[config.mk]
export PLATFORM = asap7
export DESIGN_NAME = x_23k640_req_q_flat
export DESIGN_NICKNAME = d
export VERILOG_FILES = /design/src/rtl/x_23k640_req_q_if.sv /design/src/rtl/x_23k640_req_q.sv /design/src/flat_wrapper.sv
export SDC_FILE = /design/constraint.sdc
export NUM_CORES = 1
export LEC_CHECK = 0
export BUFFER_PORTS_ARGS = -buffer_cell BUFx4_ASAP7_75t_R
export CORE_MARGIN = 1
export CORE_UTILIZATION = 63
export CORNER = BC
export CTS_CLUSTER_DIAMETER = 8
export DETAILED_ROUTE_END_ITERATION = 12
export PLACE_DENSITY = 0.87
export SETUP_SLACK_MARGIN = 50.0
export SYNTH_ARGS = -nofsm -noshare
export SYNTH_HDL_FRONTEND = slang
export SYNTH_SLANG_ARGS = --single-unit
[constraint.sdc]
# times in ps, capacitances in fF
create_clock -name i_clk -period 260 [get_ports i_clk]
set_clock_uncertainty 10 [all_clocks]
set_input_delay 39 -clock i_clk [delete_from_list [all_inputs] [get_ports i_clk]]
set_output_delay 39 -clock i_clk [all_outputs]
set_load 2 [all_outputs]
[src/rtl/x_23k640_req_q_if.sv]
// Request/response and controller-side handshake bundle for the 23K640 request queue.
// Handshakes: a request moves on i_req_valid & o_req_ready; the head moves on o_valid & i_accept.
interface x_23k640_req_q_if;
  logic        i_req_valid;
  logic        o_req_ready;
  logic        i_req_rd_n_wr;
  logic [15:0] i_req_addr;
  logic [7:0]  i_req_wdata;
  logic        o_rsp_valid;
  logic [7:0]  o_rsp_rdata;
  logic        o_advance;
  logic        o_valid;
  logic        i_accept;
  logic        o_rd_n_wr;
  logic [15:0] o_addr;
  logic [7:0]  o_wdata;
  logic        i_ready;
  logic [7:0]  i_rdata;

  modport slave (
    input  i_req_valid, i_req_rd_n_wr, i_req_addr, i_req_wdata,
    input  i_accept, i_ready, i_rdata,
    output o_req_ready, o_rsp_valid, o_rsp_rdata, o_advance,
    output o_valid, o_rd_n_wr, o_addr, o_wdata
  );

  modport master (
    output i_req_valid, i_req_rd_n_wr, i_req_addr, i_req_wdata,
    output i_accept, i_ready, i_rdata,
    input  o_req_ready, o_rsp_valid, o_rsp_rdata, o_advance,
    input  o_valid, o_rd_n_wr, o_addr, o_wdata
  );
endinterface

[src/rtl/x_23k640_req_q.sv]
// Request FIFO, read-outstanding tracker, completion register and advance pacer
// in front of the 23K640 SPI SRAM controller.
module x_23k640_req_q #(
  parameter int DEPTH   = 4,
  parameter int ADV_DIV = 4
) (
  input  logic                   i_clk,
  input  logic                   i_rst_n,
  x_23k640_req_q_if.slave        bus,
  output logic [$clog2(DEPTH):0] o_level,
  output logic                   o_idle,
  output logic                   o_err,
  output logic [1:0]             o_dbg_rd_out
);
  localparam int AW = $clog2(DEPTH);
  localparam int CW = AW + 1;
  localparam int DW = (ADV_DIV > 1) ? $clog2(ADV_DIV) : 1;
  localparam logic [CW-1:0] FULL     = CW'(DEPTH);
  localparam logic [DW-1:0] ADV_LAST = DW'(ADV_DIV - 1);

  logic [24:0]   mem_q [DEPTH];
  logic [AW-1:0] wr_ptr_q, wr_ptr_d, rd_ptr_q, rd_ptr_d;
  logic [CW-1:0] count_q, count_d;
  logic [1:0]    rd_out_q, rd_out_d;
  logic          rsp_valid_q, rsp_valid_d;
  logic [7:0]    rsp_rdata_q, rsp_rdata_d;
  logic [DW-1:0] adv_cnt_q, adv_cnt_d;
  logic          adv_q, adv_d;
  logic          err_q, err_d;
  logic          full, empty, push, pop, rd_inc;
  logic [24:0]   head;

  assign full  = (count_q == FULL);
  assign empty = (count_q == '0);
  assign head  = mem_q[rd_ptr_q];

  // Head is read straight from storage so it cannot change until the pop.
  assign bus.o_req_ready = ~full;
  assign bus.o_valid     = ~empty;
  assign bus.o_rd_n_wr   = head[24];
  assign bus.o_addr      = head[23:8];
  assign bus.o_wdata     = head[7:0];
  assign bus.o_rsp_valid = rsp_valid_q;
  assign bus.o_rsp_rdata = rsp_rdata_q;
  assign bus.o_advance   = adv_q;
  assign o_level         = count_q;
  assign o_idle          = empty & (rd_out_q == 2'd0);
  assign o_err           = err_q;
  assign o_dbg_rd_out    = rd_out_q;

  always_comb begin
    push        = bus.i_req_valid & ~full;
    pop         = bus.i_accept & ~empty;
    rd_inc      = pop & head[24];
    wr_ptr_d    = push ? wr_ptr_q + 1'b1 : wr_ptr_q;
    rd_ptr_d    = pop ? rd_ptr_q + 1'b1 : rd_ptr_q;
    count_d     = count_q;
    rd_out_d    = rd_out_q;
    err_d       = err_q;
    rsp_valid_d = bus.i_ready;
    rsp_rdata_d = bus.i_ready ? bus.i_rdata : rsp_rdata_q;
    adv_cnt_d   = (adv_cnt_q == ADV_LAST) ? '0 : adv_cnt_q + 1'b1;
    adv_d       = (adv_cnt_q == ADV_LAST);

    if (push && !pop)      count_d = count_q + 1'b1;
    else if (!push && pop) count_d = count_q - 1'b1;

    // A simultaneous issue and completion cancel out.
    if (rd_inc && !bus.i_ready) begin
      if (rd_out_q == 2'd3) err_d = 1'b1;
      else                  rd_out_d = rd_out_q + 1'b1;
    end else if (!rd_inc && bus.i_ready && rd_out_q != 2'd0) begin
      rd_out_d = rd_out_q - 1'b1;
    end

    if (bus.i_accept && empty)                  err_d = 1'b1;
    if (bus.i_ready && rd_out_q == 2'd0)        err_d = 1'b1;
  end

  always_ff @(posedge i_clk) begin
    if (push) mem_q[wr_ptr_q] <= {bus.i_req_rd_n_wr, bus.i_req_addr, bus.i_req_wdata};
  end

  always_ff @(posedge i_clk or negedge i_rst_n) begin
    if (!i_rst_n) begin
      wr_ptr_q    <= '0;
      rd_ptr_q    <= '0;
      count_q     <= '0;
      rd_out_q    <= 2'd0;
      rsp_valid_q <= 1'b0;
      rsp_rdata_q <= 8'h00;
      adv_cnt_q   <= '0;
      adv_q       <= 1'b0;
      err_q       <= 1'b0;
    end else begin
      wr_ptr_q    <= wr_ptr_d;
      rd_ptr_q    <= rd_ptr_d;
      count_q     <= count_d;
      rd_out_q    <= rd_out_d;
      rsp_valid_q <= rsp_valid_d;
      rsp_rdata_q <= rsp_rdata_d;
      adv_cnt_q   <= adv_cnt_d;
      adv_q       <= adv_d;
      err_q       <= err_d;
    end
  end
endmodule
[src/flat_wrapper.sv]
// flat-port wrapper written by rule: the top's interface ports become plain ports
module x_23k640_req_q_flat 
#(
  parameter int DEPTH   = 4,
  parameter int ADV_DIV = 4
)
  (i_clk, i_rst_n, o_level, o_idle, o_err, o_dbg_rd_out, bus_i_req_valid, bus_i_req_rd_n_wr, bus_i_req_addr, bus_i_req_wdata, bus_i_accept, bus_i_ready, bus_i_rdata, bus_o_req_ready, bus_o_rsp_valid, bus_o_rsp_rdata, bus_o_advance, bus_o_valid, bus_o_rd_n_wr, bus_o_addr, bus_o_wdata);
  x_23k640_req_q_if bus_i ();
  input  logic i_clk;
  input  logic i_rst_n;
  output logic [$clog2(DEPTH):0] o_level;
  output logic o_idle;
  output logic o_err;
  output logic [1:0] o_dbg_rd_out;
  input wire logic [$bits(bus_i.i_req_valid)-1:0] bus_i_req_valid;
  input wire logic [$bits(bus_i.i_req_rd_n_wr)-1:0] bus_i_req_rd_n_wr;
  input wire logic [$bits(bus_i.i_req_addr)-1:0] bus_i_req_addr;
  input wire logic [$bits(bus_i.i_req_wdata)-1:0] bus_i_req_wdata;
  input wire logic [$bits(bus_i.i_accept)-1:0] bus_i_accept;
  input wire logic [$bits(bus_i.i_ready)-1:0] bus_i_ready;
  input wire logic [$bits(bus_i.i_rdata)-1:0] bus_i_rdata;
  output wire logic [$bits(bus_i.o_req_ready)-1:0] bus_o_req_ready;
  output wire logic [$bits(bus_i.o_rsp_valid)-1:0] bus_o_rsp_valid;
  output wire logic [$bits(bus_i.o_rsp_rdata)-1:0] bus_o_rsp_rdata;
  output wire logic [$bits(bus_i.o_advance)-1:0] bus_o_advance;
  output wire logic [$bits(bus_i.o_valid)-1:0] bus_o_valid;
  output wire logic [$bits(bus_i.o_rd_n_wr)-1:0] bus_o_rd_n_wr;
  output wire logic [$bits(bus_i.o_addr)-1:0] bus_o_addr;
  output wire logic [$bits(bus_i.o_wdata)-1:0] bus_o_wdata;
  assign bus_i.i_req_valid = bus_i_req_valid;
  assign bus_i.i_req_rd_n_wr = bus_i_req_rd_n_wr;
  assign bus_i.i_req_addr = bus_i_req_addr;
  assign bus_i.i_req_wdata = bus_i_req_wdata;
  assign bus_i.i_accept = bus_i_accept;
  assign bus_i.i_ready = bus_i_ready;
  assign bus_i.i_rdata = bus_i_rdata;
  assign bus_o_req_ready = bus_i.o_req_ready;
  assign bus_o_rsp_valid = bus_i.o_rsp_valid;
  assign bus_o_rsp_rdata = bus_i.o_rsp_rdata;
  assign bus_o_advance = bus_i.o_advance;
  assign bus_o_valid = bus_i.o_valid;
  assign bus_o_rd_n_wr = bus_i.o_rd_n_wr;
  assign bus_o_addr = bus_i.o_addr;
  assign bus_o_wdata = bus_i.o_wdata;
  x_23k640_req_q #(.DEPTH(DEPTH), .ADV_DIV(ADV_DIV)) u_core (.i_clk(i_clk), .i_rst_n(i_rst_n), .bus(bus_i), .o_level(o_level), .o_idle(o_idle), .o_err(o_err), .o_dbg_rd_out(o_dbg_rd_out));
endmodule
==> results of run 1 <==
-- cell families (layout without fill, tap and decap cells) --
logic type	count (synthesis)	after routing
buffers and inverters	113	274
and+or+nand+nor	183	186
xor gates and xnor gates	8	8
other	1	22
AOI/OAI and AO/OA	195	195
DFF	122	122
-- registers in the layout (all words and copies together) (netlist names) --
| signal | count |
|---|---|
| u_core.mem_q | 100 |
| u_core.bus.o_rsp_rdata | 8 |
| u_core.o_level | 3 |
| u_core.adv_cnt_q | 2 |
| u_core.o_dbg_rd_out | 2 |
| u_core.rd_ptr_q | 2 |
| u_core.wr_ptr_q | 2 |
| u_core.bus.o_advance | 1 |
| u_core.bus.o_rsp_valid | 1 |
| u_core.o_err | 1 |
-- metrics by stage --
stage / power, W / instances / area, µm² / setup TNS, ps / util (%)
detailed placement: 0.00363 / 769 / 89.7 / 0 / 71.4
global route: 0.00486 / 889 / 104 / -422 / 82.6
floorplan: 0.00327 / 643 / 82.8 / 0 / -
CTS: 0.00465 / 873 / 102 / -207 / 81.2
global placement: 0.00360 / 769 / 89.7 / 0 / 71.4
finish: 0.00473 / 889 / 104 / -330 / 82.6
-- power breakdown --
group | switching [W] | internal [W]
Combinational | 0.00103 | 0.00138
Sequential | 0.000274 | 0.00130
Clock | 0.000272 | 0.000478
-- path summary, 6_finish.rpt --
kind / start / end / slack (ps)
setup / recovery: u_core.rd_ptr_q[0]$_DFFE_PN0P_ / bus_o_wdata[5] / -15
hold / removal: bus_i_req_wdata[4] / u_core.mem_q[2][4]$_DFFE_PP_ / 0.5
setup reg to reg: u_core.rd_ptr_q[0]$_DFFE_PN0P_ / u_core.o_dbg_rd_out[0]$_DFFE_PN0P_ / 40
hold reg to reg: u_core.adv_cnt_q[0]$_DFF_PN0_ / u_core.adv_cnt_q[0]$_DFF_PN0_ / 27
max in group asynchronous: i_rst_n / u_core.bus.o_rsp_rdata[7]$_DFFE_PN0P_ / 213
min in group asynchronous: i_rst_n / u_core.o_level[0]$_DFFE_PN0P_ / 3
-- placed cells by master, fill, tap and decap left out, types with 2 or more instances in the layout --
cell type and count:
AO21x1 137, NOR2x1 125, DFFHQNx1 100, BUFx4 78, INVx1 70, BUFx2 67
NAND2x1 31, OA211x2 28, DFFASRHQNx1 22, TIEHIx1 22, BUFx10 20, AO21x2 19
BUFx3 13, AND2x2 12, BUFx6f 9, BUFx4f 8, XNOR2x2 7, OA21x2 5
AND3x4 4, BUFx16f 3, OR2x2 2, AND4x1 2, AND2x6 2, AO222x2 2
AND3x1 2, BUFx8 2
-- layout make-up --
class,count,area (µm²)
Fill cell,505,21.9
Tie cell,22,0.962
Clock buffer,32,4.84
Sequential cell,122,37.5
Inverter,72,3.19
Timing Repair Buffer,170,17.5
Tap cell,82,2.39
Multi-Input combinational cell,389,37.3
-- routing by layer --
metal	vias to the layer above	GRT usage, %	routed length (µm)
M2	3229	24.6	590
M5	0	4.01	67
M1	2334	-	-
M6	0	0	0
M3	444	25.2	908
M4	77	3.57	200
M7	-	0	0
-- tightest hold or removal path: stages --
cell and delay (ps):
BUFx2 10, BUFx4 18, AO21x1 15
-- timing repair --
action / CTS / global route
hold buffers: 50 / 8
endpoints found under the setup margin: 105 / 82
setup buffers: 13 / 5
gates resized for setup: 13 / 6
cloned: 9 / 3
endpoints found under the hold margin: 133 / 19
pin swaps: 6 / 5
==> qor.yml, run 1 <==
placement:
  place_congestion: 0.558
  place_hpwl_um: 883
  dp_slack_ps: 35.7
  io_buffers: 81
synthesis:
  netlist-cell-type-count: 34
  ys_seq_area_share_pct: 45.8
  synth_area_leaders: "DFFHQNx1, AO21x1, NOR2x1"
  synth_common_cells: "AO21x1, NOR2x1, DFFHQNx1"
  synth_area_leader_cell: "DFFHQNx1"
  ys_warn_count: 1
  syn_area_um2: 81.9
  synth_top_area_share_pct: 35.6
  synth_comb_area_leader: "compound AO/OA/AOI/OAI gates"
  synth-async-reset-ratio_pct: 18.0
  synth.most_common_cell: "AO21x1"
  synthAdderAreaFrac_pct: 0
  syn_inst: 622
  ys_seq_elements: 122
  synth_compound_area_share_pct: 22.7
  avgSynthCellArea_um2: 0.132
  synth_xor_xnor_area_share_pct: 1.57
  synth-simple-area-share_pct: 20.5
  synth-main-ff-cell: "DFFHQNx1"
clock_tree:
  clock_latency_ps: 61
  cts_max_level: 4
  max-clock-path-buffers: 2
  cts.sinks: 122
  cts_root_buffer: "BUFx4"
  cts_buffers: 17
  cts_tree: "built"
  clk_pin_slew_ps: 11
critical_path:
  cp_top_family: "buffers and inverters"
  worstSetupPathType: "reg2out"
  rr_worst_depth: 9
  path_buf_inv: 4
  worstSetupStartpointType: "flip-flop"
  cp_slowest_cell: "DFFASRHQNx1"
  crit_cells: 6
  crit_required_ps: 211
  worst-endpoint-arrival_ps: 226
  endpoint_kind: "output port"
  crit_path_cell_trace: "BUFx6f, BUFx3, BUFx8, OA211x2, AO21x1, BUFx4"
  worstPathMaxFanout: 6
  max_stage_delay_ps: 43
power_and_ir_drop:
  ir_drop_mv: 15.3
  pwr_density_cell_nw_per_um2: 45600
  leakage_nw: 62.1
routing:
  initialDrtViolationCount: 93
  via_count: 6084
  routed_wl_mm: 1.77
  drcViolationCount: 0
  wl_per_cell_um: 1.99
  detail_route.first_pass.iterations: 4
  postRouteAntennaNets: 0
  viasPerCell: 6.84
timing:
  relSlewSlack_pct: 75.6
  worst_slew_pin_slew_ps: 78.2
  fmax_ghz: 3.63
  setup_viol: 25
  grt_setup_unrepaired: "true"
  fin_ws_ps: -15.2
  slew_viol_final: 0
  layout_min_cycle_time_ps: 275
  finalCritPeriodShare_pct: 106
  timing.final.hold_violations: 0
  hold_slack_ps: 0.486
min_path:
  hp-class: "in2reg"
  min_path_cells: 3
die:
  die_h_um: 13.4
  die-area_um2: 180
  rows: 41
  io_pins: 82
  die_x_um: 13.4
  initial_utilization_pct: 65.2
  core-area_um2: 126
grt:
  grt_util_all_layers_pct: 11.8
  grt_pass1_vias: 5552
  grt_pass1_wl_mm: 2.68
  grt_max_degree: 51
  grt_overflow: 0
job:
  cap_violations: 0
cells_and_area:
  area_growth_pct: 26.6
  diodes: 0
  finalNetCount: 832
  layout-drive-gt1-share_pct: 36.2
run_status:
  violations: "setup timing"
  outcome: "complete, but fails checks"
(Power assumes the default switching activity.)
==> inputs of run 2 (changes only) <==
--- a/config.mk
+++ b/config.mk
@@ -11,7 +11,7 @@
 export CORNER = BC
 export CTS_CLUSTER_DIAMETER = 8
 export DETAILED_ROUTE_END_ITERATION = 12
-export PLACE_DENSITY = 0.87
+export PLACE_DENSITY = 0.84
 export SETUP_SLACK_MARGIN = 50.0
 export SYNTH_ARGS = -nofsm -noshare
 export SYNTH_HDL_FRONTEND = slang
==> run 2 against run 1 <==
Effect of this change:
- the flow still finishes with violations (setup timing)
- clock power is 2% lower
- first-iteration DRC count is 45% higher
- register-to-register slack hardly changed
- sequential power hardly changed
- via count is 3.2% lower
- critical path type unchanged
==> qor.yml, run 2 (synthesized netlist as in run 1, its figures left out) <==
critical_path:
  max_stage_delay_ps: 43
  path_buf_inv: 4
  crit_required_ps: 211
  worstPathMaxFanout: 6
  worstSetupPathType: "reg2out"
  crit_path_cell_trace: "BUFx6f, BUFx6f, BUFx16f, NAND2x2, OA211x2, AO21x1, BUFx4f"
  cp_slowest_cell: "DFFASRHQNx1"
  endpoint_kind: "output port"
  cp_top_family: "buffers and inverters"
  cp_common_cell: "BUFx6f"
  r2r_setup_slack_ps: 40
  worst-endpoint-arrival_ps: 220
  worstSetupStartpointType: "flip-flop"
clock_tree:
  cts_root_buffer: "BUFx4"
  clock_latency_ps: 60
  cts_max_level: 4
  cts_buffers: 17
  max-clock-path-buffers: 2
  cts.sinks: 122
  cts_tree: "built"
  clk_pin_slew_ps: 10
placement:
  place_hpwl_um: 884
  dpl_cell_area_um2: 89.9
  io_buffers: 81
  place_congestion: 0.539
power_and_ir_drop:
  p_switching_w: 0.00158
  internal_power_w: 0.00316
  switching_share_pct: 33.3
  ir_drop_mv: 14.2
  p_clk_share_pct: 15.5
  power_frac_comb_pct: 51.3
  total_power_w: 0.00473
  leakage_nw: 62.4
  pwr-share-seq_pct: 33.2
  pwr_density_cell_nw_per_um2: 45500
grt:
  grt_util_all_layers_pct: 11.4
  grt_pass1_vias: 5571
  grt_max_degree: 51
  busiest_layer: "M3"
  grtUsagem2_pct: 23.9
  use_m4_pct: 3.50
  grt_overflow: 0
  grt_pass1_wl_mm: 2.61
  m3_usage_pct: 24.1
routing:
  postRouteAntennaNets: 0
  viasPerCell: 6.65
  via_count: 5888
  wl_per_cell_um: 1.92
  wl_m2_um: 579
  initialDrtViolationCount: 135
  detail_route.first_pass.iterations: 3
  m4_length_um: 187
  drcViolationCount: 0
  routed_wl_mm: 1.70
  dr_wl_m3_um: 870
cells_and_area:
  fillCellCount: 537
  diodes: 0
  layout_commonest_cell: "AO21x1"
  design_area_um2: 104
  area_growth_pct: 27.0
  top_register: "u_core.mem_q"
  largest_register_ff_count: 100
  finalNetCount: 830
  layout-drive-gt1-share_pct: 36.0
  layout_common_cells: "AO21x1, NOR2x1, DFFHQNx1"
timing:
  fmax_ghz: 3.71
  relSlewSlack_pct: 75.1
  setup_viol: 25
  finalCritPeriodShare_pct: 104
  timing.final.hold_violations: 0
  hold_slack_ps: 2.36
  slew_viol_final: 0
  fin_ws_ps: -9.38
  fin_tns_setup_ps: -170
  layout_min_cycle_time_ps: 269
  worst_slew_pin_slew_ps: 79.6
  grt_setup_unrepaired: "true"
min_path:
  hp-class: "in2reg"
job:
  cap_violations: 0
run_status:
  outcome: "complete, but fails checks"
  violations: "setup timing"
die:
  die_h_um: 13.4
  initial_utilization_pct: 65.2
  rows: 41
  core-area_um2: 126
  die-area_um2: 180
  die_x_um: 13.4
  io_pins: 82
run 2: cell count changes in the layout (fill, tap and decap cells not counted), sizes merged:
cell,delta
INV,+2
AND2,-1
BUF,-5
run 2: cell type report:
| cell class | instances | area [µm²] | area share [%] |
|---|---|---|---|
| clock buffer | 28 | 4.55 | 4.37 |
| clock inverter | 2 | 0.117 | 0.112 |
| sequential | 122 | 37.5 | 36.1 |
| tie | 22 | 0.962 | 0.925 |
| multi-input combinational | 388 | 37.3 | 35.9 |
| inverter | 72 | 3.21 | 3.08 |
| tap | 82 | 2.39 | 2.30 |
| timing repair buffer | 169 | 18.0 | 17.3 |
run 2: through the flow:
stage	util [%]	setup slack [ps]	std cells
finish	82.9	-9.38	885
global placement	71.6	45.2	772
floorplan	-	54.5	643
detailed placement	71.6	44.7	772
global route	82.9	-16.5	885
CTS	81.1	-7.71	865
run 2: timing repair:
action | in CTS | in global routing
resized for setup | 27 | 17
pin swaps | 10 | 8
hold buffers | 42 | 16
setup endpoints to repair | 30 | 91
cloned | 9 | 3
setup buffers | 12 | 1
endpoints found under the hold margin | 133 | 41
run 2: worst min-delay path: cells and delay by family:
kind / cells / cell delay (ps)
buffers and inverters: 2 / 29
AO/OA/AOI/OAI: 1 / 15
run 2: final timing paths:
check / cells after the start / to / from
worst min-delay path: 3 / u_core.mem_q[3][24]$_DFFE_PP_ / bus_i_req_rd_n_wr
worst max register to register: 8 / u_core.o_err$_DFFE_PN0P_ / u_core.rd_ptr_q[0]$_DFFE_PN0P_
worst max-delay path: 7 / bus_o_addr[15] / u_core.rd_ptr_q[0]$_DFFE_PN0P_
worst min register to register: 0 / u_core.adv_cnt_q[0]$_DFF_PN0_ / u_core.adv_cnt_q[0]$_DFF_PN0_
min in group asynchronous: 3 / u_core.adv_cnt_q[1]$_DFF_PN0_ / i_rst_n
max in group asynchronous: 3 / u_core.bus.o_rsp_rdata[6]$_DFFE_PN0P_ / i_rst_n
run 2: power by group through the flow:
stage	logic [W]	clock network, W	registers (W)
floorplan	0.00171	0	0.00156
global placement	0.00203	0	0.00158
detailed placement	0.00206	0	0.00159
CTS	0.00236	0.000735	0.00157
global route	0.00253	0.000756	0.00159
finish	0.00243	0.000733	0.00157
run 2: per-layer routing:
layer,vias up,part of all wire [%]
M7,-,0
M6,0,0
M5,0,3.6
M4,68,11
M3,382,51
M2,3111,34
M1,2327,-
==> inputs of run 3 (changes only) <==
--- a/config.mk
+++ b/config.mk
@@ -11,6 +11,7 @@
 export CORNER = BC
 export CTS_CLUSTER_DIAMETER = 8
 export DETAILED_ROUTE_END_ITERATION = 12
+export GPL_TIMING_DRIVEN = 0
 export PLACE_DENSITY = 0.84
 export SETUP_SLACK_MARGIN = 50.0
 export SYNTH_ARGS = -nofsm -noshare
==> run 3 against run 2 <==
Effect of this change:
- the run still ends with setup timing unresolved
- core utilization is 2.1 points higher
- worst hold slack improved by 1.2 ps
- final cell count rose by 4.0%
- largest cell class unchanged
==> qor.yml, run 3 (synthesized netlist as in run 1, its figures left out) <==
cells_and_area:
  diodes: 0
  finalNonFillerCells: 920
  area_growth_pct: 30.2
  multi_input_area_um2: 37.0
  layout_commonest_cell: "AO21x1"
  layout_common_cells: "AO21x1, NOR2x1, DFFHQNx1"
  finalNetCount: 864
  regArea_um2: 37.5
  largest_register_ff_count: 100
  layout-drive-gt1-share_pct: 38.8
  fillCellCount: 534
  post-route-util_pct: 85.0
  top_register: "u_core.mem_q"
die:
  die_h_um: 13.4
  io_pins: 82
  core-area_um2: 126
  initial_utilization_pct: 65.2
  die_x_um: 13.4
  die-area_um2: 180
  rows: 41
grt:
  grt_overflow: 0
  grt_pass1_vias: 5805
  grt_pass1_wl_mm: 2.72
  grt_max_degree: 23
  grt_util_all_layers_pct: 11.9
routing:
  detail_route.first_pass.iterations: 4
  wl_per_cell_um: 1.93
  via_count: 6116
  initialDrtViolationCount: 175
  viasPerCell: 6.65
  routed_wl_mm: 1.78
  drcViolationCount: 0
  postRouteAntennaNets: 0
job:
  cap_violations: 0
timing:
  hold_slack_ps: 3.53
  fin_tns_setup_ps: -155
  layout_min_cycle_time_ps: 271
  setup_viol: 24
  grt_setup_unrepaired: "true"
  fmax_ghz: 3.70
  relSlewSlack_pct: 76.0
  timing.final.hold_violations: 0
  finalCritPeriodShare_pct: 104
  worst_slew_pin_slew_ps: 76.9
  fin_ws_ps: -10.5
  slew_viol_final: 0
min_path:
  hp-start: "bus_i_req_rd_n_wr"
  min_to: "u_core.mem_q[0][24]$_DFFE_PP_"
  min_path_cells: 3
  hp-class: "in2reg"
power_and_ir_drop:
  ir_drop_mv: 15.9
  pwr_density_cell_nw_per_um2: 44800
  leakage_nw: 64.8
critical_path:
  path_buf_inv: 4
  worstPathMaxFanout: 10
  worstSetupStartpointType: "flip-flop"
  crit_path_cell_trace: "BUFx6f, BUFx12f, BUFx12f, AO21x1, AO21x1, BUFx4"
  worst-endpoint-arrival_ps: 222
  crit_cells: 6
  r2r_start: "u_core.o_level[0]$_DFFE_PN0P_"
  endpoint_kind: "output port"
  max_stage_delay_ps: 50
  rr_worst_depth: 9
  r2r_setup_slack_ps: 51
  worstSetupPathType: "reg2out"
  reg2reg_to: "u_core.mem_q[1][4]$_DFFE_PP_"
  crit_required_ps: 211
  cp_slowest_cell: "DFFASRHQNx1"
  cp_top_family: "buffers and inverters"
clock_tree:
  cts_tree: "built"
  cts_root_buffer: "BUFx4"
  cts.sinks: 122
  max-clock-path-buffers: 2
  cts_max_level: 4
  clock_latency_ps: 61
  cts_buffers: 17
  clk_pin_slew_ps: 10
run_status:
  violations: "setup timing"
  outcome: "complete, but fails checks"
placement:
  dp_slack_ps: 22.5
  placedCellCount: 806
  place_congestion: 0.549
  io_buffers: 81
  place_hpwl_mm: 1.14
-- run 3: cell count changes in the layout (fill, tap and decap cells not counted), sizes merged --
cell / before / now
BUF: 197 / 234
AND3: 6 / 4
AND2: 14 / 15
INV: 74 / 73
-- run 3: final cells by class --
cell class / count / share of cell area (%)
Buffer: 41 / 5.38
Clock inverter: 1 / 0.0410
Tie cell: 22 / 0.902
Tap cell: 82 / 2.24
Timing Repair Buffer: 163 / 14.1
Clock buffer: 30 / 4.48
Multi-Input combinational cell: 387 / 34.7
Inverter: 72 / 3.02
Sequential cell: 122 / 35.2
-- run 3: how the worst max path moves through the flow --
stage	from	to	slack (ps)
after global routing	u_core.rd_ptr_q[0]$_DFFE_PN0P_	bus_o_addr[4]	-17
after global placement	u_core.rd_ptr_q[0]$_DFFE_PN0P_	bus_o_addr[11]	22
after detailed placement	u_core.rd_ptr_q[0]$_DFFE_PN0P_	bus_o_addr[13]	22
final	u_core.rd_ptr_q[0]$_DFFE_PN0P_	bus_o_addr[14]	-11
after CTS	u_core.rd_ptr_q[0]$_DFFE_PN0P_	bus_o_addr[9]	-8
after floorplan	u_core.rd_ptr_q[0]$_DFFE_PN0P_	bus_o_addr[10]	55
-- run 3: layer usage --
metal | vias to the layer above | GRT usage (%) | wire length (µm)
M2 | 3223 | 25.9 | 617
M5 | 0 | 4.24 | 67
M6 | 0 | 0 | 0
M7 | - | 0 | 0
M3 | 426 | 24.9 | 908
M4 | 74 | 3.12 | 181
M1 | 2393 | - | -
-- run 3: repair_timing --
item | in CTS | in global routing
pin swaps | 6 | 4
setup buffers | 10 | 6
gates cloned | 1 | 2
hold endpoints to repair | 132 | 69
hold buffers | 40 | 24
resized for setup | 33 | 33
endpoints found under the setup margin | 28 | 48
-- run 3: worst reg2reg max path: stages, from the launching register on --
cell and delay (ps):
DFFASRHQNx1 43, BUFx6f 20, NAND2x2 11, BUFx3 13, OA211x2 20, BUFx6f 15
AND2x6 24, BUFx12f 18, NOR2x1 11, AO21x2 19
-- run 3: where the power goes --
part	switching [W]	internal [W]	leakage, nW
Sequential	0.000260	0.00130	18.1
Clock	0.000273	0.000478	4.28
Combinational	0.00107	0.00140	42.4
Total	0.00160	0.00318	64.8
-- run 3: through the flow --
stage               total power [W]  cell area [µm²]
floorplan                   0.00327             82.8
global placement            0.00375             93.5
detailed placement          0.00378             93.5
CTS                         0.00467              103
global route                0.00492              107
finish                      0.00478              107
